The PDK used here is ASAP7 with modified .lib files: the timing, capacitance and power values were changed, while the .lef, .gds and wire RC files are unchanged. All results below are for the modified .lib, and differ from what the original PDK gives.

File: src/rtl/reg_file_rw.sv
// Architectural register file: one write port, two registered read ports under valid/ready, same-cycle write bypass.
// After reset a sequencer clears all NUM_REGS entries (one per cycle) before read requests are accepted.
module reg_file_rw #(
  parameter int NUM_REGS = 32,
  parameter int ADDR_W   = 5,
  parameter int DATA_W   = 32
) (
  input  logic              i_clk,
  input  logic              i_rst,
  input  logic              i_rd_req,
  output logic              o_rd_ready,
  input  logic [ADDR_W-1:0] i_rs_addr,
  input  logic [ADDR_W-1:0] i_rt_addr,
  output logic [DATA_W-1:0] o_rs_data,
  output logic [DATA_W-1:0] o_rt_data,
  output logic              o_rd_valid,
  input  logic              i_wr_en,
  input  logic [ADDR_W-1:0] i_wr_addr,
  input  logic [DATA_W-1:0] i_wr_data,
  output logic              o_init_busy
);

  typedef enum logic {S_INIT, S_RUN} state_t;

  localparam logic [ADDR_W:0] LAST_IDX = (ADDR_W+1)'(NUM_REGS - 1);
  localparam logic [ADDR_W:0] CNT_ONE  = (ADDR_W+1)'(1);

  state_t            r_state;
  logic [ADDR_W:0]   r_clr_cnt;
  logic              r_rd_ready;
  logic              r_init_busy;
  logic              r_rd_valid;
  logic [DATA_W-1:0] r_rs_data;
  logic [DATA_W-1:0] r_rt_data;
  logic [DATA_W-1:0] r_regs [NUM_REGS];

  logic              w_accept;
  logic              w_we;
  logic [ADDR_W-1:0] w_waddr;
  logic [DATA_W-1:0] w_wdata;
  logic [DATA_W-1:0] w_rs_next;
  logic [DATA_W-1:0] w_rt_next;

  assign w_accept = i_rd_req && (r_state == S_RUN);

  // Single storage write port shared by the clear sequencer and write-back.
  always_comb begin
    w_we    = 1'b0;
    w_waddr = i_wr_addr;
    w_wdata = i_wr_data;
    if (!i_rst) begin
      if (r_state == S_INIT) begin
        w_we    = 1'b1;
        w_waddr = r_clr_cnt[ADDR_W-1:0];
        w_wdata = '0;
      end else if (i_wr_en && (i_wr_addr != '0)) begin
        w_we = 1'b1;
      end
    end
  end

  // A nonzero read address matching the write address implies a nonzero write address.
  always_comb begin
    w_rs_next = r_regs[i_rs_addr];
    w_rt_next = r_regs[i_rt_addr];
    if (i_rs_addr == '0) begin
      w_rs_next = '0;
    end else if (i_wr_en && (i_wr_addr == i_rs_addr)) begin
      w_rs_next = i_wr_data;
    end
    if (i_rt_addr == '0) begin
      w_rt_next = '0;
    end else if (i_wr_en && (i_wr_addr == i_rt_addr)) begin
      w_rt_next = i_wr_data;
    end
  end

  always_ff @(posedge i_clk) begin
    if (w_we) begin
      r_regs[w_waddr] <= w_wdata;
    end
  end

  always_ff @(posedge i_clk) begin
    if (i_rst) begin
      r_state     <= S_INIT;
      r_clr_cnt   <= '0;
      r_rd_ready  <= 1'b0;
      r_init_busy <= 1'b1;
      r_rd_valid  <= 1'b0;
      r_rs_data   <= '0;
      r_rt_data   <= '0;
    end else if (r_state == S_INIT) begin
      r_rd_valid <= 1'b0;
      r_clr_cnt  <= r_clr_cnt + CNT_ONE;
      if (r_clr_cnt == LAST_IDX) begin
        r_state     <= S_RUN;
        r_rd_ready  <= 1'b1;
        r_init_busy <= 1'b0;
      end
    end else begin
      r_rd_valid <= w_accept;
      if (w_accept) begin
        r_rs_data <= w_rs_next;
        r_rt_data <= w_rt_next;
      end
    end
  end

  assign o_rd_ready  = r_rd_ready;
  assign o_init_busy = r_init_busy;
  assign o_rd_valid  = r_rd_valid;
  assign o_rs_data   = r_rs_data;
  assign o_rt_data   = r_rt_data;

endmodule

File: config.mk
export PLATFORM = asap7
export DESIGN_NAME = reg_file_rw
export DESIGN_NICKNAME = d
export VERILOG_FILES = /design/src/rtl/reg_file_rw.sv
export SDC_FILE = /design/constraint.sdc
export NUM_CORES = 1
export LEC_CHECK = 0
export BUFFER_PORTS_ARGS = -buffer_cell BUFx2_ASAP7_75t_R
export CORE_MARGIN = 1.5
export CORE_UTILIZATION = 55
export CORNER = TC
export DETAILED_ROUTE_END_ITERATION = 7
export MAX_ROUTING_LAYER = M5
export PLACE_DENSITY = 0.71
export SLEW_MARGIN = 0
export SYNTH_ARGS = -nofsm -noshare
export SYNTH_HDL_FRONTEND = slang
export SYNTH_SLANG_ARGS = --single-unit
export TC_NLDM_LIB_FILES = /design/modified/asap7sc7p5t_AO_RVT_TT_nldm_211120.lib /design/modified/asap7sc7p5t_INVBUF_RVT_TT_nldm_220122.lib /design/modified/asap7sc7p5t_OA_RVT_TT_nldm_211120.lib /design/modified/asap7sc7p5t_SIMPLE_RVT_TT_nldm_211120.lib /design/modified/asap7sc7p5t_SEQ_RVT_TT_nldm_220123.lib
File: constraint.sdc
# times in ps, capacitances in fF
create_clock -name i_clk -period 870 [get_ports i_clk]
set_input_delay 43.5 -clock i_clk [delete_from_list [all_inputs] [get_ports i_clk]]
set_output_delay 43.5 -clock i_clk [all_outputs]
set_load 5 [all_outputs]
File: asap7_excerpts/config.mk
# Some lines of asap7/config.mk
# A value set with ?= is a default, which the design's own settings replace.
export DONT_USE_CELLS          = *x1p*_ASAP7* *xp*_ASAP7*
export DONT_USE_CELLS          += SDF* ICG*
export IO_PLACER_H             ?= M4
export IO_PLACER_V             ?= M5
export PLACE_DENSITY ?= 0.60
export MIN_ROUTING_LAYER       ?= M2
export MIN_CLK_ROUTING_LAYER   ?= M4
export MAX_ROUTING_LAYER       ?= M7
File: asap7_excerpts/tech.lef
# Some lines of asap7/lef/asap7_tech_1x_201209.lef
LAYER M2
  TYPE ROUTING ;
  DIRECTION HORIZONTAL ;
  WIDTH 0.018 ;
  PITCH 0.045 0.036 ;
END M2
LAYER M3
  TYPE ROUTING ;
  DIRECTION VERTICAL ;
  PITCH 0.036 ;
  WIDTH 0.018 ;
END M3
LAYER M4
  TYPE ROUTING ;
  DIRECTION HORIZONTAL ;
  PITCH 0.048 ;
  WIDTH 0.024 ;
END M4
LAYER M5
  TYPE ROUTING ;
  DIRECTION VERTICAL ;
  PITCH 0.048 ;
  WIDTH 0.024 ;
END M5
LAYER M6
  TYPE ROUTING ;
  DIRECTION HORIZONTAL ;
  PITCH 0.064 ;
  WIDTH 0.032 ;
END M6
LAYER M7
  TYPE ROUTING ;
  DIRECTION VERTICAL ;
  PITCH 0.064 ;
  WIDTH 0.032 ;
  TYPE ROUTING ;
  DIRECTION VERTICAL ;
END M7
# Some lines of asap7/lef/asap7sc7p5t_28_R_1x_220121a.lef
SITE asap7sc7p5t
  CLASS CORE ;
  SIZE 0.054 BY 0.270 ;
END asap7sc7p5t
File: asap7_excerpts/setRC.tcl
# Some lines of asap7/setRC.tcl
# Resistance in kohm and capacitance in fF, per um of wire. Final timing uses extracted values instead.
set_layer_rc -layer M2 -resistance 4.62311E-02 -capacitance 1.84542E-01
set_layer_rc -layer M3 -resistance 3.63251E-02 -capacitance 1.53955E-01
set_layer_rc -layer M4 -resistance 2.03083E-02 -capacitance 1.89434E-01
set_layer_rc -layer M5 -resistance 1.93005E-02 -capacitance 1.71593E-01
set_layer_rc -layer M6 -resistance 1.18619E-02 -capacitance 1.76146E-01
set_layer_rc -layer M7 -resistance 1.25311E-02 -capacitance 1.47030E-01
set_wire_rc -signal -resistance 3.23151E-02 -capacitance 1.73323E-01
set_wire_rc -clock -resistance 5.13971E-02 -capacitance 1.44549E-01
File: asap7_excerpts/modified/cells.lib
/* Modified .lib (not the original ASAP7 values) */
/* Excerpt of the modified library that the flow read. It holds, for a selection of cell families,
   the type with the most instances after synthesis of run 1. Some cells of the worst setup path
   after synthesis of run 1 are included. Some of that path's arcs have their delay table, with only
   the index points near the path's slews and loads. Of an arc's conditions, only those that set its
   delay on the path are kept. Further tables are examples, with their first few index points only.
   Units and nominal conditions, the same in each file, are given once. Everything else is left out.
   */
/* /design/modified/asap7sc7p5t_AO_RVT_TT_nldm_211120.lib (modified) */
library (asap7sc7p5t_AO_RVT_TT_nldm_211120) {
  delay_model : table_lookup;
  capacitive_load_unit (1,ff);
  leakage_power_unit : "1pW";
  time_unit : "1ps";
  voltage_unit : "1V";
  nom_voltage : 0.7;
  lu_table_template (delay_template_7x7_x1) {
    variable_1 : input_net_transition;
    variable_2 : total_output_net_capacitance;
  }
  power_lut_template (power_template_7x7_x1) {
    variable_1 : input_transition_time;
    variable_2 : total_output_net_capacitance;
  }
  cell (AO21x1_ASAP7_75t_R) {
    area : 0.08748;
    leakage_power () {
      value : 116.48;
    }
    pin (Y) {
      direction : output;
      function : "(A1 * A2) + (B)";
      internal_power () {
        related_pin : "B";
        when : "(!A1 * !A2)";
        rise_power (power_template_7x7_x1) {
          index_1 ("5, 10");
          index_2 ("0.72, 1.44, 2.88");
          values ( \
            "0.131394, 0.136664, 0.140979", \
            "0.125986, 0.130958, 0.135431" \
          );
        }
      }
    }
    pin (A1) {
      direction : input;
      capacitance : 0.594947;
      rise_capacitance : 0.594947;
      fall_capacitance : 0.585803;
    }
    pin (A2) {
      direction : input;
      capacitance : 0.609921;
      rise_capacitance : 0.609921;
      fall_capacitance : 0.609483;
    }
    pin (B) {
      direction : input;
      capacitance : 0.610689;
      rise_capacitance : 0.604026;
      fall_capacitance : 0.610689;
    }
  }
  cell (AOI221x1_ASAP7_75t_R) {
    area : 0.20412;
    pin (Y) {
      direction : output;
      function : "(!A1 * !B1 * !C) + (!A1 * !B2 * !C) + (!A2 * !B1 * !C) + (!A2 * !B2 * !C)";
      timing () {
        related_pin : "A1";
        timing_sense : negative_unate;
        timing_type : combinational;
        when : "(A2 * B1 * !B2 * !C)";
        cell_rise (delay_template_7x7_x1) {
          index_1 ("20, 40, 80");
          index_2 ("2.88, 5.76, 11.52");
          values ( \
            "44.0971, 68.3386, 116.65", \
            "50.0117, 74.3406, 122.637", \
            "58.996, 85.2935, 133.931" \
          );
        }
      }
    }
    pin (A1) {
      direction : input;
      capacitance : 0.944036;
      rise_capacitance : 0.92616;
      fall_capacitance : 0.944036;
    }
    pin (A2) {
      direction : input;
      capacitance : 0.893944;
      rise_capacitance : 0.884662;
      fall_capacitance : 0.893944;
    }
    pin (B1) {
      direction : input;
      capacitance : 0.943697;
      rise_capacitance : 0.930384;
      fall_capacitance : 0.943697;
    }
    pin (B2) {
      direction : input;
      capacitance : 0.899982;
      rise_capacitance : 0.893343;
      fall_capacitance : 0.899982;
    }
    pin (C) {
      direction : input;
      capacitance : 0.930102;
      rise_capacitance : 0.930102;
      fall_capacitance : 0.929314;
    }
  }
}
/* /design/modified/asap7sc7p5t_INVBUF_RVT_TT_nldm_220122.lib (modified) */
library (asap7sc7p5t_INVBUF_RVT_TT_nldm_211120) {
  lu_table_template (delay_template_7x7_x1) {
    variable_1 : input_net_transition;
    variable_2 : total_output_net_capacitance;
  }
  cell (BUFx12f_ASAP7_75t_R) {
    area : 0.26244;
    pin (Y) {
      direction : output;
      function : "A";
      timing () {
        related_pin : "A";
        timing_sense : positive_unate;
        timing_type : combinational;
        cell_rise (delay_template_7x7_x1) {
          index_1 ("20, 40");
          index_2 ("11.52, 23.04, 46.08");
          values ( \
            "20.9462, 25.0905, 32.7618", \
            "25.4862, 29.7143, 37.4172" \
          );
        }
      }
    }
    pin (A) {
      direction : input;
      capacitance : 2.24916;
      rise_capacitance : 2.24916;
      fall_capacitance : 2.24775;
    }
  }
  cell (BUFx2_ASAP7_75t_R) {
    area : 0.0729;
    leakage_power () {
      value : 109.141;
    }
    pin (Y) {
      direction : output;
      function : "A";
    }
    pin (A) {
      direction : input;
      capacitance : 0.512908;
      rise_capacitance : 0.512908;
      fall_capacitance : 0.512861;
    }
  }
  cell (INVx1_ASAP7_75t_R) {
    area : 0.04374;
    leakage_power () {
      value : 31.2069;
    }
    pin (Y) {
      direction : output;
      function : "!A";
    }
    pin (A) {
      direction : input;
      capacitance : 0.464946;
      rise_capacitance : 0.464946;
      fall_capacitance : 0.464735;
    }
  }
  cell (INVx3_ASAP7_75t_R) {
    area : 0.0729;
    pin (Y) {
      direction : output;
      function : "!A";
      timing () {
        related_pin : "A";
        timing_sense : negative_unate;
        timing_type : combinational;
        cell_fall (delay_template_7x7_x1) {
          index_1 ("20, 40, 80");
          index_2 ("2.88, 5.76, 11.52");
          values ( \
            "17.8002, 24.2519, 34.7341", \
            "23.5258, 32.384, 45.6166", \
            "30.9822, 43.3041, 61.6007" \
          );
        }
      }
    }
    pin (A) {
      direction : input;
      capacitance : 1.32515;
      rise_capacitance : 1.32431;
      fall_capacitance : 1.32515;
    }
  }
}
/* /design/modified/asap7sc7p5t_OA_RVT_TT_nldm_211120.lib (modified) */
library (asap7sc7p5t_OA_RVT_TT_nldm_211120) {
  lu_table_template (delay_template_7x7_x1) {
    variable_1 : input_net_transition;
    variable_2 : total_output_net_capacitance;
  }
  cell (OA21x2_ASAP7_75t_R) {
    area : 0.10206;
    leakage_power () {
      value : 117.363;
    }
    pin (Y) {
      direction : output;
      function : "(A1 * B) + (A2 * B)";
      timing () {
        related_pin : "A1";
        timing_sense : positive_unate;
        timing_type : combinational;
        cell_rise (delay_template_7x7_x1) {
          index_1 ("5, 10");
          index_2 ("1.44, 2.88, 5.76");
          values ( \
            "19.9832, 23.4771, 29.5413", \
            "21.424, 24.9156, 30.9723" \
          );
        }
      }
    }
    pin (A1) {
      direction : input;
      capacitance : 0.482575;
      rise_capacitance : 0.476016;
      fall_capacitance : 0.482575;
    }
    pin (A2) {
      direction : input;
      capacitance : 0.508855;
      rise_capacitance : 0.508014;
      fall_capacitance : 0.508855;
    }
    pin (B) {
      direction : input;
      capacitance : 0.498209;
      rise_capacitance : 0.498209;
      fall_capacitance : 0.491647;
    }
  }
}
/* /design/modified/asap7sc7p5t_SIMPLE_RVT_TT_nldm_211120.lib (modified) */
library (asap7sc7p5t_SIMPLE_RVT_TT_nldm_211120) {
  lu_table_template (delay_template_7x7_x1) {
    variable_1 : input_net_transition;
    variable_2 : total_output_net_capacitance;
  }
  power_lut_template (power_template_7x7_x1) {
    variable_1 : input_transition_time;
    variable_2 : total_output_net_capacitance;
  }
  cell (AND2x2_ASAP7_75t_R) {
    area : 0.08748;
    leakage_power () {
      value : 119.829;
    }
    pin (Y) {
      direction : output;
      function : "(A * B)";
    }
    pin (A) {
      direction : input;
      capacitance : 0.449493;
      rise_capacitance : 0.449493;
      fall_capacitance : 0.437196;
    }
    pin (B) {
      direction : input;
      capacitance : 0.489479;
      rise_capacitance : 0.489203;
      fall_capacitance : 0.489479;
    }
  }
  cell (AND4x1_ASAP7_75t_R) {
    area : 0.10206;
    pin (Y) {
      direction : output;
      function : "(A * B * C * D)";
      timing () {
        related_pin : "A";
        timing_sense : positive_unate;
        timing_type : combinational;
        cell_rise (delay_template_7x7_x1) {
          index_1 ("80, 160");
          index_2 ("0.72, 1.44");
          values ( \
            "65.9368, 72.4743", \
            "82.4924, 89.1372" \
          );
        }
      }
    }
    pin (A) {
      direction : input;
      capacitance : 0.552997;
      rise_capacitance : 0.551921;
      fall_capacitance : 0.552997;
    }
    pin (B) {
      direction : input;
      capacitance : 0.513845;
      rise_capacitance : 0.513845;
      fall_capacitance : 0.503287;
    }
    pin (C) {
      direction : input;
      capacitance : 0.510853;
      rise_capacitance : 0.510853;
      fall_capacitance : 0.498564;
    }
    pin (D) {
      direction : input;
      capacitance : 0.528034;
      rise_capacitance : 0.528034;
      fall_capacitance : 0.515966;
    }
  }
  cell (NAND2x1_ASAP7_75t_R) {
    area : 0.08748;
    leakage_power () {
      value : 54.7413;
    }
    pin (Y) {
      direction : output;
      function : "(!A) + (!B)";
      timing () {
        related_pin : "A";
        timing_sense : negative_unate;
        timing_type : combinational;
        cell_rise (delay_template_7x7_x1) {
          index_1 ("5, 10");
          index_2 ("0.72, 1.44, 2.88");
          values ( \
            "12.6601, 16.2764, 23.3298", \
            "14.7528, 18.4879, 25.5178" \
          );
        }
      }
      internal_power () {
        related_pin : "B";
        rise_power (power_template_7x7_x1) {
          index_1 ("5, 10, 20");
          index_2 ("0.72, 1.44");
          values ( \
            "0.24043, 0.249994", \
            "0.230971, 0.238464", \
            "0.221614, 0.227316" \
          );
        }
      }
    }
    pin (A) {
      direction : input;
      capacitance : 1.04959;
      rise_capacitance : 1.04959;
      fall_capacitance : 1.01121;
    }
    pin (B) {
      direction : input;
      capacitance : 1.04975;
      rise_capacitance : 1.04817;
      fall_capacitance : 1.04975;
    }
  }
  cell (NOR2x1_ASAP7_75t_R) {
    area : 0.08748;
    leakage_power () {
      value : 53.3408;
    }
    pin (Y) {
      direction : output;
      function : "(!A * !B)";
    }
    pin (A) {
      direction : input;
      capacitance : 1.06144;
      rise_capacitance : 1.02157;
      fall_capacitance : 1.06144;
    }
    pin (B) {
      direction : input;
      capacitance : 1.07821;
      rise_capacitance : 1.07821;
      fall_capacitance : 1.07559;
    }
  }
  cell (NOR2x2_ASAP7_75t_R) {
    area : 0.1458;
    pin (Y) {
      direction : output;
      function : "(!A * !B)";
      timing () {
        related_pin : "B";
        timing_sense : negative_unate;
        timing_type : combinational;
        cell_fall (delay_template_7x7_x1) {
          index_1 ("10, 20, 40");
          index_2 ("1.44, 2.88");
          values ( \
            "15.6877, 19.8866", \
            "20.1845, 25.5559", \
            "26.365, 33.758" \
          );
        }
      }
    }
    pin (A) {
      direction : input;
      capacitance : 2.04664;
      rise_capacitance : 1.9744;
      fall_capacitance : 2.04664;
    }
    pin (B) {
      direction : input;
      capacitance : 2.17388;
      rise_capacitance : 2.17388;
      fall_capacitance : 2.16613;
    }
  }
  cell (OR3x1_ASAP7_75t_R) {
    area : 0.08748;
    leakage_power () {
      value : 108.665;
    }
    pin (Y) {
      direction : output;
      function : "(A) + (B) + (C)";
      timing () {
        related_pin : "A";
        timing_sense : positive_unate;
        timing_type : combinational;
        cell_fall (delay_template_7x7_x1) {
          index_1 ("20, 40");
          index_2 ("0.72, 1.44, 2.88, 5.76");
          values ( \
            "46.8563, 52.5238, 61.8676, 78.156", \
            "55.5024, 61.298, 70.7428, 86.9872" \
          );
        }
      }
    }
    pin (A) {
      direction : input;
      capacitance : 0.496868;
      rise_capacitance : 0.496868;
      fall_capacitance : 0.495106;
    }
    pin (B) {
      direction : input;
      capacitance : 0.464572;
      rise_capacitance : 0.455064;
      fall_capacitance : 0.464572;
    }
    pin (C) {
      direction : input;
      capacitance : 0.464812;
      rise_capacitance : 0.454417;
      fall_capacitance : 0.464812;
    }
  }
  cell (XNOR2x2_ASAP7_75t_R) {
    area : 0.16038;
    leakage_power () {
      value : 120.634;
    }
    pin (Y) {
      direction : output;
      function : "(A * B) + (!A * !B)";
      timing () {
        related_pin : "A";
        timing_sense : positive_unate;
        timing_type : combinational;
        when : "B";
        cell_rise (delay_template_7x7_x1) {
          index_1 ("5, 10");
          index_2 ("1.44, 2.88");
          values ( \
            "27.7067, 32.3826", \
            "29.1675, 33.8428" \
          );
        }
      }
    }
    pin (A) {
      direction : input;
      capacitance : 0.865663;
      rise_capacitance : 0.86187;
      fall_capacitance : 0.865663;
    }
    pin (B) {
      direction : input;
      capacitance : 0.83691;
      rise_capacitance : 0.83691;
      fall_capacitance : 0.743835;
    }
  }
}
/* /design/modified/asap7sc7p5t_SEQ_RVT_TT_nldm_220123.lib (modified) */
library (asap7sc7p5t_SEQ_RVT_TT_nldm_220123) {
  lu_table_template (delay_template_7x7) {
    variable_1 : input_net_transition;
    variable_2 : total_output_net_capacitance;
  }
  power_lut_template (passive_power_template_7x1) {
    variable_1 : input_transition_time;
  }
  cell (DFFHQNx1_ASAP7_75t_R) {
    area : 0.2916;
    leakage_power () {
      value : 163.113;
    }
    pin (QN) {
      direction : output;
      function : "IQN";
      timing () {
        related_pin : "CLK";
        timing_sense : non_unate;
        timing_type : rising_edge;
        cell_rise (delay_template_7x7) {
          index_1 ("5, 10, 20");
          index_2 ("2.88, 5.76, 11.52");
          values ( \
            "63.8735, 78.1127, 103.402", \
            "65.7277, 79.965, 105.254", \
            "69.2147, 83.453, 108.742" \
          );
        }
      }
    }
    pin (CLK) {
      direction : input;
      capacitance : 0.427262;
      rise_capacitance : 0.42702;
      fall_capacitance : 0.427262;
      internal_power () {
        when : "(!D * !QN)";
        fall_power (passive_power_template_7x1) {
          index_1 ("5, 10");
          values ( \
            "0.591052, 0.587517" \
          );
        }
      }
    }
    pin (D) {
      direction : input;
      capacitance : 0.50294;
      rise_capacitance : 0.50294;
      fall_capacitance : 0.500135;
    }
    ff (IQN,IQNN) {
      clocked_on : "CLK";
      next_state : "!D";
    }
  }
}
The following results are with the modified .lib, not the original.
# Use of the excerpt's cells after synthesis of run 1
# synth_cell_usage
cell,count,total_area_um2
AO21x1,1114,97.453
DFFHQNx1,1098,320.177
NAND2x1,831,72.696
AND2x2,663,57.999
BUFx2,593,43.230
OA21x2,571,58.276
NOR2x1,493,43.128
INVx1,355,15.528
OR3x1,141,12.335
NOR2x2,90,13.122
BUFx12f,28,7.348
AND4x1,20,2.041
XNOR2x2,6,0.962
AOI221x1,1,0.204
INVx3,1,0.073
types not in the excerpt (26),1355,160.336
total,7360,904.908

# Cell delays on the worst setup path before layout of run 1
# OpenSTA, ideal clock, no wires.
# synth_path_start
path_type,register -> register
launch_clk_at_ps,0.0
# synth_arcs
cell,arc,edge_in_out,in_slew_ps,fanout,load_fF,cell_delay_ps,t_out_ps
DFFHQNx1,CLK->QN,rise->rise,0.0,3,2.98,62.5,62.5
INVx3,A->Y,rise->fall,40.6,7,4.02,27.2,89.7
OR3x1,A->Y,fall->fall,29.9,2,1.96,60.2,149.9
AOI221x1,A1->Y,fall->rise,32.3,8,4.42,60.7,210.6
AND4x1,A->Y,rise->rise,96.2,1,1.15,73.2,283.8
BUFx6f,A->Y,rise->rise,31.0,10,12.60,27.5,311.4
BUFx12f,A->Y,rise->rise,21.2,10,21.74,24.9,336.3
NOR2x2,B->Y,rise->fall,20.5,1,0.61,17.2,353.5
AO21x2,B->Y,fall->fall,26.6,1,0.50,41.4,394.9
# synth_capture
t_arrival_ps,394.9
required_time_ps,862.8
slack_ps,467.9

The following results are with the modified .lib, not the original.
==> results of run 1 <==
-- layer usage --
metal / track usage (%) / up-vias / wire [µm]
M1: - / 24281 / -
M2: 36.7 / 37289 / 8920
M3: 30.7 / 5288 / 11800
M4: 4.35 / 351 / 3800
M5: 1.92 / 0 / 449
M6: - / 0 / 0
M7: - / - / 0
-- registers in the layout (all words and copies together), names as in the netlist --
register / count
r_regs: 1024
o_rs_data: 32
o_rt_data: 32
r_clr_cnt: 6
o_init_busy: 1
o_rd_ready: 1
o_rd_valid: 1
r_state: 1
-- worst max-delay path, stage by stage --
cell and delay [ps]:
BUFx8 44, INVx4 136, AO21x1 75, OR4x1 134
NAND2x1 169, OR3x1 66, AO32x1 40
-- area by class of cell --
type                            instances  area [µm²]  share of cell area, %
Clock inverter                         43        4.11                  0.456
Timing Repair Buffer                  277        25.9                   2.88
Tap cell                              373        10.9                   1.21
Sequential cell                      1098         320                   35.5
Multi-Input combinational cell       5163         504                   55.9
Inverter                              358        16.0                   1.77
Clock buffer                           70        20.7                   2.30
-- layout by cell type, fill, tap and decap left out, drive strengths merged, types with 5 or more instances in the layout --
cell type / Yosys / layout
INV: 358 / 399
AND4: 20 / 20
AO32: 54 / 54
DFFHQN: 1098 / 1098
AOI22: 74 / 74
AND2: 663 / 663
NAND2: 831 / 831
AOI21: 75 / 75
OA211: 413 / 413
NOR2: 583 / 583
AO22: 162 / 162
AO221: 32 / 32
OA33: 74 / 74
AO21: 1208 / 1208
NAND3: 16 / 16
OR5: 15 / 15
XNOR2: 6 / 6
OR2: 131 / 131
OAI21: 24 / 24
BUF: 741 / 347
OR4: 5 / 5
OR3: 141 / 141
OA21: 571 / 571
AND3: 58 / 58
-- final timing paths --
kind,start,endpoint,cells past startpoint
setup / recovery,i_rs_addr[0],o_rs_data[3],7
hold reg to reg,r_regs[0][9],r_regs[0][9],1
hold / removal,i_wr_data[21],o_rt_data[21],4
setup reg to reg,r_state,r_regs[25][27],7
-- logic make-up after synthesis --
family | share of synthesized area (%)
AOI/OAI and AO/OA | 30.9
and+or+nand+nor | 24.6
buffers and inverters | 8.94
DFF | 35.4
xor gates and xnor gates | 0.142
-- through the flow --
step | instance area (µm²) | utilization [%] | setup slack (ps) | hold slack, ps | power, W
floorplan | 905 | - | 468 | 51.2 | 0.00398
global placement | 873 | 53.6 | 125 | 62.4 | 0.00409
detailed placement | 873 | 53.6 | 120 | 63.1 | 0.00410
CTS | 901 | 55.3 | 232 | 2.95 | 0.00515
global route | 902 | 55.3 | 171 | 6.66 | 0.00529
finish | 902 | 55.3 | 159 | 14.0 | 0.00517
-- power by group --
group	internal, W	switching [W]
combinational	0.00103	0.000532
sequential	0.00217	0.000355
clock	0.000560	0.000525
==> metrics.csv, run 1 <==
metric;value;unit
DIE WIDTH;43.6;µm
Final Skew;13.1;ps
layout cell share with drive strength beyond 1;34.8;%
Avg WL per Cell;3.39;µm
core region area;1630;µm²
Final Setup Violations;0;
slew at the pin with the worst max-slew slack;398;ps
fmax;1.41;GHz
Area contributors post-synth;DFFHQNx1 35%, AO21x1 11%, NAND2x1 8.0%, OA21x2 6.4%, AND2x2 6.4%;
IO Port Bufs;117;
drt initial violations;1820;
H-tree depth;2;
I/O Pins;118;
clock sink total;1098;
total CTS buffers;61;
TritonCTS clock tree;built;
Seq/Total Area, Yosys;35.4;%
DIE HEIGHT;43.6;µm
mapped cell area;905;µm²
Crit. End Element;flop;
largest net degree at the start of global routing;179;
clk root buf;BUFx8;
Max FO, Critical Path;137;
Total GRT Usage;19.7;%
Hold WC Path Type;in -> reg;
number of global-route vias before repair;56723;
num rows;149;
Post-CTS Hold Buffers;38;
Reg2Reg Setup Slack;233;ps
Worst slew margin;-24.5;%
Final Wtd Congestion;0.645;
maxcap violations;0;
dpl hpwl;14.2;mm
Synth area leader;DFFHQNx1;
CP Class;in -> reg;
Synth async-reset ratio;0;%
P&R area growth vs syn;-0.363;%
Slew Viols, Final;160;
global-route wire length before repair;35.6;mm
Worst-path clk slew;17;ps
PwrDens;5730;nW/µm²
RSZ-0062 raised after global routing;no;
minimum clock period;711;ps
Final Non-Filler Cells;7382;
total gr overflow;0;
Setup Buffers After CTS;0;
Worst EP arrival;794;ps
commonest cells in the netlist;1,114 x AO21x1, 1,098 x DFFHQNx1, 831 x NAND2x1, 663 x AND2x2, 593 x BUFx2;
Post-Syn Instances;7360;
CP required;953;ps
Main synth FF type;DFFHQNx1;
TNS Setup;0;ps
DRC viols;0;
die footprint;1900;µm²
fillcell total;8388;
failing checks;max-slew violations;
worst IR drop on VDD;0.00239;V
synthesis warning total;1;
status;finished, violations left;
Clock Latency Late Sink;105;ps
Antenna Nets Post-Route;0;
Post-CTS Resized;0;
area share of the largest cell type after synthesis;35.4;%
CP Launch Type;input port;
Tcrit/Tclk final;81.8;%
Vias;67209;
syn_nets;7411;
Leakage Power;617;nW
initial cell density of the core;55.5;%
cell with the most instances after synthesis;AO21x1;
WL final;25.0;mm
synth unique cells;41;
Vias/cell;9.10;
Layout Nets;7010;
Yosys reg bits;1098;
Avg Inst Size Synth;0.123;µm²
Cells after DPL;7229;
n_diodes;0;
final hold violations;0;
DR pass1 iterations;5;
CTS Buffer Depth;3;
Power figures use the tool's default switching activity.
==> inputs of run 2 (changes only) <==
--- a/config.mk
+++ b/config.mk
@@ -5,13 +5,14 @@
 export SDC_FILE = /design/constraint.sdc
 export NUM_CORES = 1
 export LEC_CHECK = 0
+export ABC_AREA = 1
 export BUFFER_PORTS_ARGS = -buffer_cell BUFx2_ASAP7_75t_R
 export CORE_MARGIN = 1.5
 export CORE_UTILIZATION = 55
 export CORNER = TC
 export DETAILED_ROUTE_END_ITERATION = 7
 export MAX_ROUTING_LAYER = M5
-export PLACE_DENSITY = 0.71
+export PLACE_DENSITY = 0.73
 export SLEW_MARGIN = 0
 export SYNTH_ARGS = -nofsm -noshare
 export SYNTH_HDL_FRONTEND = slang
==> constraint.sdc (replaced) <==
# times in ps, capacitances in fF
create_clock -name i_clk -period 581 [get_ports i_clk]
set_input_delay 29.05 -clock i_clk [delete_from_list [all_inputs] [get_ports i_clk]]
set_output_delay 29.05 -clock i_clk [all_outputs]
set_load 5 [all_outputs]
The following results are with the modified .lib, not the original.
==> run 2 against run 1 <==
Compared with the run above: the flow finishes with violations (max-slew violations, negative setup slack); clock-buffer cell count down 1; clock skew up 0.53 ps; sequential cell count unchanged; via count up 30%; non-clock buffer count up 265; clock power up 82%; worst setup slack worse by 170 ps; critical path depth up 3; first-iteration DRC count down 28%; largest cell class unchanged; highest routed layer unchanged.
==> metrics.csv, run 2 <==
metric;value;unit;change
status;finished, violations left;;
failing checks;max-slew violations, negative setup slack;;
drt initial violations;1309;;-28%
Max FO, Critical Path;109;;-20%
worst IR drop on VDD;0.00406;V;+70%
synthesis warning total;1;;unchanged
Synth async-reset ratio;0;%;unchanged
Switching Share;33.2;%;+5.9 points
Final Skew;13.6;ps;+0.530 ps
CP Class;reg -> reg;;
critical path cell sequence;INVx5 -> NOR2x2 -> INVx3 -> OAI21x1 -> INVx1 -> OR3x1 -> BUFx24 -> BUFx24 -> OAI21x1 -> OAI21x1;;
commonest non-fill, non-tap cells in the layout;3,443 x OAI21x1, 1,687 x INVx1, 1,098 x DFFHQNx1, 939 x NAND2x1, 530 x OA21x2;;
net switching power;0.00250;W;+77%
Adder-Cell Fraction of Synth Area;0;%;unchanged
xor and xnor area share after synthesis;0.143;%;+0.00091 points
WHS Endpoint;o_rt_data[26];;
Internal Power;0.00504;W;+34%
area share of the largest cell type after synthesis;35.7;%;+0.35 points
Power Total;0.00754;W;+46%
syn_nets;9787;;+32%
core region area;2020;µm²;+24%
hold wc startpoint;i_wr_data[26];;
Vias/cell;8.81;;-3.2%
Hold WC Path Type;in -> reg;;
WL final;32.7;mm;+31%
Worst-path clk slew;15;ps;-2 ps
M4 Wirelength;4.82;mm;+27%
cell with the most instances after synthesis;OAI21x1;;
layout cell share with drive strength beyond 1;13.9;%;-21 points
Compound-Gate Fraction of Synth Area;47.2;%;+16 points
Total GRT Usage;21.4;%;+1.7 points
H-tree depth;2;;unchanged
largest family of logic cells by synthesized area;compound AO/OA/AOI/OAI gates;;
commonest cells in the netlist;3,443 x OAI21x1, 1,688 x INVx1, 1,098 x DFFHQNx1, 939 x NAND2x1, 773 x BUFx2;;
Post-CTS Hold Buffers;103;;+170%
minimum clock period;593;ps;
Tcrit/Tclk final;102;%;
DIE HEIGHT;48.2;µm;+11%
CP required;661;ps;-292 ps
Seq/Total Area, Yosys;28.5;%;-6.9 points
TritonCTS clock tree;built;;
n_diodes;0;;unchanged
worst reg2reg startpoint;r_state;;
max reg flops;1024;;unchanged
Slew Viols, Final;36;;-78%
Post-CTS Resized;0;;unchanged
commonest non-fill, non-tap cell in the layout;OAI21x1;;
clock network power share;26.1;%;+5.1 points
Worst R2R End;r_regs[29][29];;
Critical-path top delay cell;DFFHQNx1;;
R2R depth;10;;+3
Max stage delay on crit path;89;ps;-80 ps
synth unique cells;27;;-34%
die footprint;2320;µm²;+22%
Layout Nets;9473;;+35%
Final WS setup;-11.8;ps;-170 ps
DR pass1 iterations;6;;+1
Leakage Power;666;nW;+8.0%
clk root buf;BUFx16f;;
Area contributors post-synth;OAI21x1 36%, DFFHQNx1 28%, NAND2x1 7.3%, INVx1 6.6%, BUFx2 5.0%;;
Worst EP arrival;673;ps;-121 ps
total CTS buffers;60;;-1.6%
largest net degree at the start of global routing;113;;-37%
Setup Buffers After CTS;0;;unchanged
number of global-route vias before repair;74592;;+32%
clock sink total;1098;;unchanged
I/O Pins;118;;unchanged
Yosys reg bits;1098;;unchanged
maxcap violations;0;;unchanged
PwrDens;6550;nW/µm²;+14%
Final Wtd Congestion;0.661;;+2.4%
initial cell density of the core;55.5;%;about the same
Avg Inst Size Synth;0.115;µm²;-6.1%
M3 wire length;16.2;mm;+37%
dpl hpwl;19.8;mm;+39%
global-route wire length before repair;46.8;mm;+31%
mapped cell area;1120;µm²;+24%
IO Port Bufs;117;;unchanged
post-synthesis simple-gate area fraction;11.3;%;-13 points
Logic pwr share;31.1;%;+0.8 points
Post-Syn Instances;9736;;+32%
Synth area leader;OAI21x1;;
DRC viols;0;;unchanged
TNS Setup;-197;ps;-197 ps
Reg2Reg Setup Slack;-12;ps;-245 ps
RSZ-0062 raised after global routing;no;;
final hold violations;0;;unchanged
Crit. End Element;flop;;
P&R area growth vs syn;2.56;%;
hold path cells;6;;+2
Worst slew margin;-25.1;%;-0.62 points
slew at the pin with the worst max-slew slack;400;ps;+2.00 ps
share of total power in sequential cells;42.8;%;-6.0 points
Main synth FF type;DFFHQNx1;;
CTS Buffer Depth;3;;unchanged
Top cell by count, worst path;OAI21x1;;
num rows;166;;+11%
Avg WL per Cell;3.30;µm;-2.5%
DIE WIDTH;48.2;µm;+11%
total gr overflow;0;;unchanged
Clock Latency Late Sink;94;ps;-11 ps
Antenna Nets Post-Route;0;;unchanged
Final Setup Violations;22;;+22
fmax;1.69;GHz;
CP Launch Type;flop;;
Largest Register;r_regs;;
WL M2;10.2;mm;+14%
Vias;87123;;+30%
-- run 2: cells by family (layout without fill, tap and decap cells) --
group	Yosys count	in the layout
DFF	1098	1098
buffers and inverters	2624	2358
and+or+nand+nor	1421	1421
xor gates and xnor gates	10	10
AOI/OAI and AO/OA	4583	4583
-- run 2: power groups by stage --
stage                     Combinational (W)  Sequential (W)  Clock [W]
after global routing                0.00245         0.00325    0.00202
after CTS                           0.00231         0.00324    0.00196
after floorplan                     0.00204         0.00328          0
after global placement              0.00226         0.00330          0
after detailed placement            0.00230         0.00331          0
final                               0.00234         0.00323    0.00197
-- run 2: how the worst max path moves through the flow --
stage	from	endpoint	slack, ps	depth (start not counted)
finish	r_state	r_regs[29][29]	-12	10
global route	r_state	r_regs[21][29]	0.6	10
CTS	r_state	r_regs[11][19]	44	11
detailed placement	r_state	r_regs[11][20]	55	11
global placement	r_state	r_regs[1][0]	58	11
floorplan	r_state	r_regs[24][11]	199	13
-- run 2: critical path: cells and delay by family, from the launching register on --
| family | cells | cell delay [ps] |
|---|---|---|
| AO/OA/AOI/OAI | 3 | 95 |
| flip-flops | 1 | 89 |
| AND/OR/NAND/NOR | 2 | 106 |
| buffers and inverters | 5 | 159 |
-- run 2: final cells by class --
type,count,area [µm²]
repair buffers,542,54.1
clock buffers,69,27.5
fillers,10238,871
well taps,416,12.1
multi-input cells,6014,659
inverters,1706,75.6
clock inverters,41,4.58
flip-flops and latches,1098,320
-- run 2: layer usage --
layer,global-route usage [%],share of wire (%),vias up
M1,-,-,30740
M2,36.9,31,48326
M3,34.8,50,7365
M4,3.56,15,692
M5,4.31,4.3,0
M6,-,0,0
M7,-,0,-
-- run 2: per-stage QoR --
| step | cells | utilization [%] | hold slack [ps] | setup WS (ps) | instance area, µm² |
|---|---|---|---|---|---|
| 6_report | 9886 | 57.0 | 15.8 | -11.8 | 1150 |
| 5_1_grt | 9886 | 57.0 | 7.74 | 0.555 | 1150 |
| 4_1_cts | 9885 | 56.9 | 0.0132 | 44.3 | 1150 |
| 3_5_place_dp | 9672 | 55.0 | 72.7 | 54.7 | 1110 |
| 3_3_place_gp | 9672 | 55.0 | 71.7 | 57.8 | 1110 |
| 2_1_floorplan | 9736 | - | 45.3 | 199 | 1120 |
==> inputs of run 3 (changes only) <==
--- a/config.mk
+++ b/config.mk
@@ -7,7 +7,7 @@
 export LEC_CHECK = 0
 export ABC_AREA = 1
 export BUFFER_PORTS_ARGS = -buffer_cell BUFx2_ASAP7_75t_R
-export CORE_MARGIN = 1.5
+export CORE_MARGIN = 2
 export CORE_UTILIZATION = 55
 export CORNER = TC
 export DETAILED_ROUTE_END_ITERATION = 7
The following results are with the modified .lib, not the original.
==> run 3 against run 2 <==
Compared with the run above: the flow finishes with violations (max-slew violations); clock skew is 2.9 ps lower; via count is 0.19% lower; first-iteration DRC count is 0.76% higher; critical path type unchanged; critical path depth is 1 higher; highest routed layer unchanged; sequential cell count stayed put.
==> metrics.csv, run 3 (synthesis results as in run 2) <==
metric;value;unit;change
status;finished, violations left;;
failing checks;max-slew violations;;
P&R area growth vs syn;2.36;%;
max reg flops;1024;;unchanged
Worst-path clk slew;19;ps;+4 ps
Antenna Nets Post-Route;0;;unchanged
PwrDens;6600;nW/µm²;+0.85%
Switching Share;33.0;%;-0.21 points
CP Launch Type;flop;;
total gr overflow;0;;unchanged
Cells after DPL;9643;;-0.30%
Final Non-Filler Cells;9834;;-0.53%
Slew Viols, Final;5;;-86%
DRC viols;0;;unchanged
clk root buf;BUFx16f;;
Avg WL per Cell;3.27;µm;-0.99%
WL M2;10.0;mm;-1.7%
RSZ-0062 raised after global routing;no;;
fillcell total;10228;;-0.098%
Hold Worst Slack;12.5;ps;-3.35 ps
M4 Wirelength;4.46;mm;-7.5%
worst IR drop on VDD;0.00314;V;-23%
total CTS buffers;61;;+1.7%
Top cell by count, worst path;OAI21x1;;
Critical-path top delay cell;DFFHQNx1;;
Post-CTS Resized;0;;unchanged
critical path cell sequence;INVx5 -> NOR2x2 -> INVx3 -> OAI21x1 -> INVx2 -> NAND2x1 -> INVx2 -> NAND2x2 -> BUFx10 -> OAI21x1 -> OAI21x1;;
Largest Register;r_regs;;
global-route wire length before repair;46.3;mm;-1.1%
layout cell share with drive strength beyond 1;13.5;%;-0.41 points
n_diodes;0;;unchanged
I/O Pins;118;;unchanged
Finished Cell Area;1150;µm²;-0.20%
minimum clock period;522;ps;-71.2 ps
die footprint;2420;µm²;+4.2%
Worst EP arrival;588;ps;-85 ps
slew at the pin with the worst max-slew slack;323;ps;-77.3 ps
Final Wtd Congestion;0.661;;about the same
Hold WC Path Type;in -> reg;;
Crit path max-delay family;buffers and inverters;;
net switching power;0.00250;W;about the same
Reg2Reg Setup Slack;59;ps;+71 ps
Buf+Inv Stages, Crit Path;5;;unchanged
Highest Signal Layer;M5;;
Internal Power;0.00509;W;+0.96%
clock network power share;26.8;%;+0.7 points
DIE HEIGHT;49.2;µm;+2.1%
Max stage delay on crit path;89;ps;about the same
Logic pwr share;30.8;%;-0.3 points
clock sink total;1098;;unchanged
share of total power in sequential cells;42.5;%;-0.3 points
TritonCTS clock tree;built;;
largest net degree at the start of global routing;129;;+14%
CP required;648;ps;-14 ps
final core utilization;56.9;%;-0.11 points
final hold violations;0;;unchanged
initial cell density of the core;55.5;%;unchanged
number of global-route vias before repair;74326;;-0.36%
Layout Nets;9417;;-0.59%
maxcap violations;0;;unchanged
CP Depth;11;;+1
IO Port Bufs;117;;unchanged
H-tree depth;2;;unchanged
Total GRT Usage;20.1;%;-1.3 points
Clock Latency Late Sink;91;ps;-3 ps
CTS Buffer Depth;3;;unchanged
CP startpoint;r_state;;
Worst slew margin;-0.924;%;+24 points
R2R depth;11;;+1
Tcrit/Tclk final;89.8;%;-12 points
Worst R2R End;r_regs[11][14];;
Crit. End Element;flop;;
core region area;2020;µm²;unchanged
worst setup path endpoint;r_regs[11][14];;
Vias/cell;8.84;;+0.34%
Leakage Power;667;nW;+0.15%
WL final;32.2;mm;-1.5%
num rows;166;;unchanged
TNS Setup;0;ps;+197 ps
Max FO, Critical Path;128;;+17%
CP Class;reg -> reg;;
fmax;1.92;GHz;+14%
Vias;86958;;-0.19%
Placed Area;1110;µm²;about the same
drt initial violations;1319;;+0.76%
Final Setup Violations;0;;-100%
worst reg2reg startpoint;r_state;;
commonest non-fill, non-tap cell in the layout;OAI21x1;;
DR pass1 iterations;4;;-2
Final Skew;10.7;ps;-2.93 ps
M3 wire length;16.4;mm;+1.0%
commonest non-fill, non-tap cells in the layout;3,443 x OAI21x1, 1,681 x INVx1, 1,098 x DFFHQNx1, 939 x NAND2x1, 530 x OA21x2;;
DIE WIDTH;49.2;µm;+2.1%
dpl hpwl;19.2;mm;-3.1%
-- run 3: cell types whose count changed in the layout (fill, tap and decap cells not counted), sizes merged --
cell,before,now
CKINVDC,6,3
BUF,611,557
INV,1741,1746
-- run 3: timing repair --
action                    in CTS  in global routing
setup buffers                  0                  0
hold endpoints to repair      91                  0
hold buffers                  76                  0
-- run 3: stage by stage --
step / worst slack [ps] / power [W]
global placement: 74.1 / 0.00555
global route: 48.1 / 0.00777
CTS: 74.3 / 0.00756
floorplan: 199 / 0.00532
detailed placement: 78.7 / 0.00560
finish: 59.4 / 0.00759
-- run 3: cell type report --
cell class | count | area [µm²] | share of cell area, %
Timing Repair Buffer | 485 | 50.8 | 4.42
Inverter | 1706 | 75.6 | 6.57
Clock buffer | 72 | 28.5 | 2.48
Sequential cell | 1098 | 320 | 27.8
Tap cell | 416 | 12.1 | 1.05
Multi-Input combinational cell | 6014 | 659 | 57.3
Clock inverter | 43 | 4.48 | 0.389
-- run 3: worst min-delay path by stage --
stage                   startpoint              to  slack, ps  depth (start not counted)
floorplan            i_wr_data[10]   r_regs[2][10]         45                          2
global placement     r_regs[3][17]   r_regs[3][17]         72                          3
detailed placement  r_regs[19][14]  r_regs[19][14]         73                          3
CTS                  i_wr_data[31]   o_rs_data[31]        0.2                          6
global route          i_wr_data[0]    o_rt_data[0]          6                          6
finish               i_wr_data[12]   o_rs_data[12]         12                          6
-- run 3: power groups by stage --
stage	clock, W	sequential (W)	combinational, W
CTS	0.00202	0.00323	0.00231
global placement	0	0.00330	0.00226
finish	0.00203	0.00322	0.00234
global route	0.00209	0.00324	0.00244
detailed placement	0	0.00330	0.00230
floorplan	0	0.00328	0.00204
-- run 3: routing by layer --
layer  up-vias  GRT usage [%]
M7           -              -
M6           0              -
M5           0           3.74
M4         651           2.74
M3        7171           33.7
M2       48504           34.5
M1       30632              -
-- run 3: worst min-delay path, stage by stage --
cell,delay [ps]
BUFx2,14
BUFx2,17
BUFx2,18
OA31x2,22
OAI21x1,7
AOI21x1,11
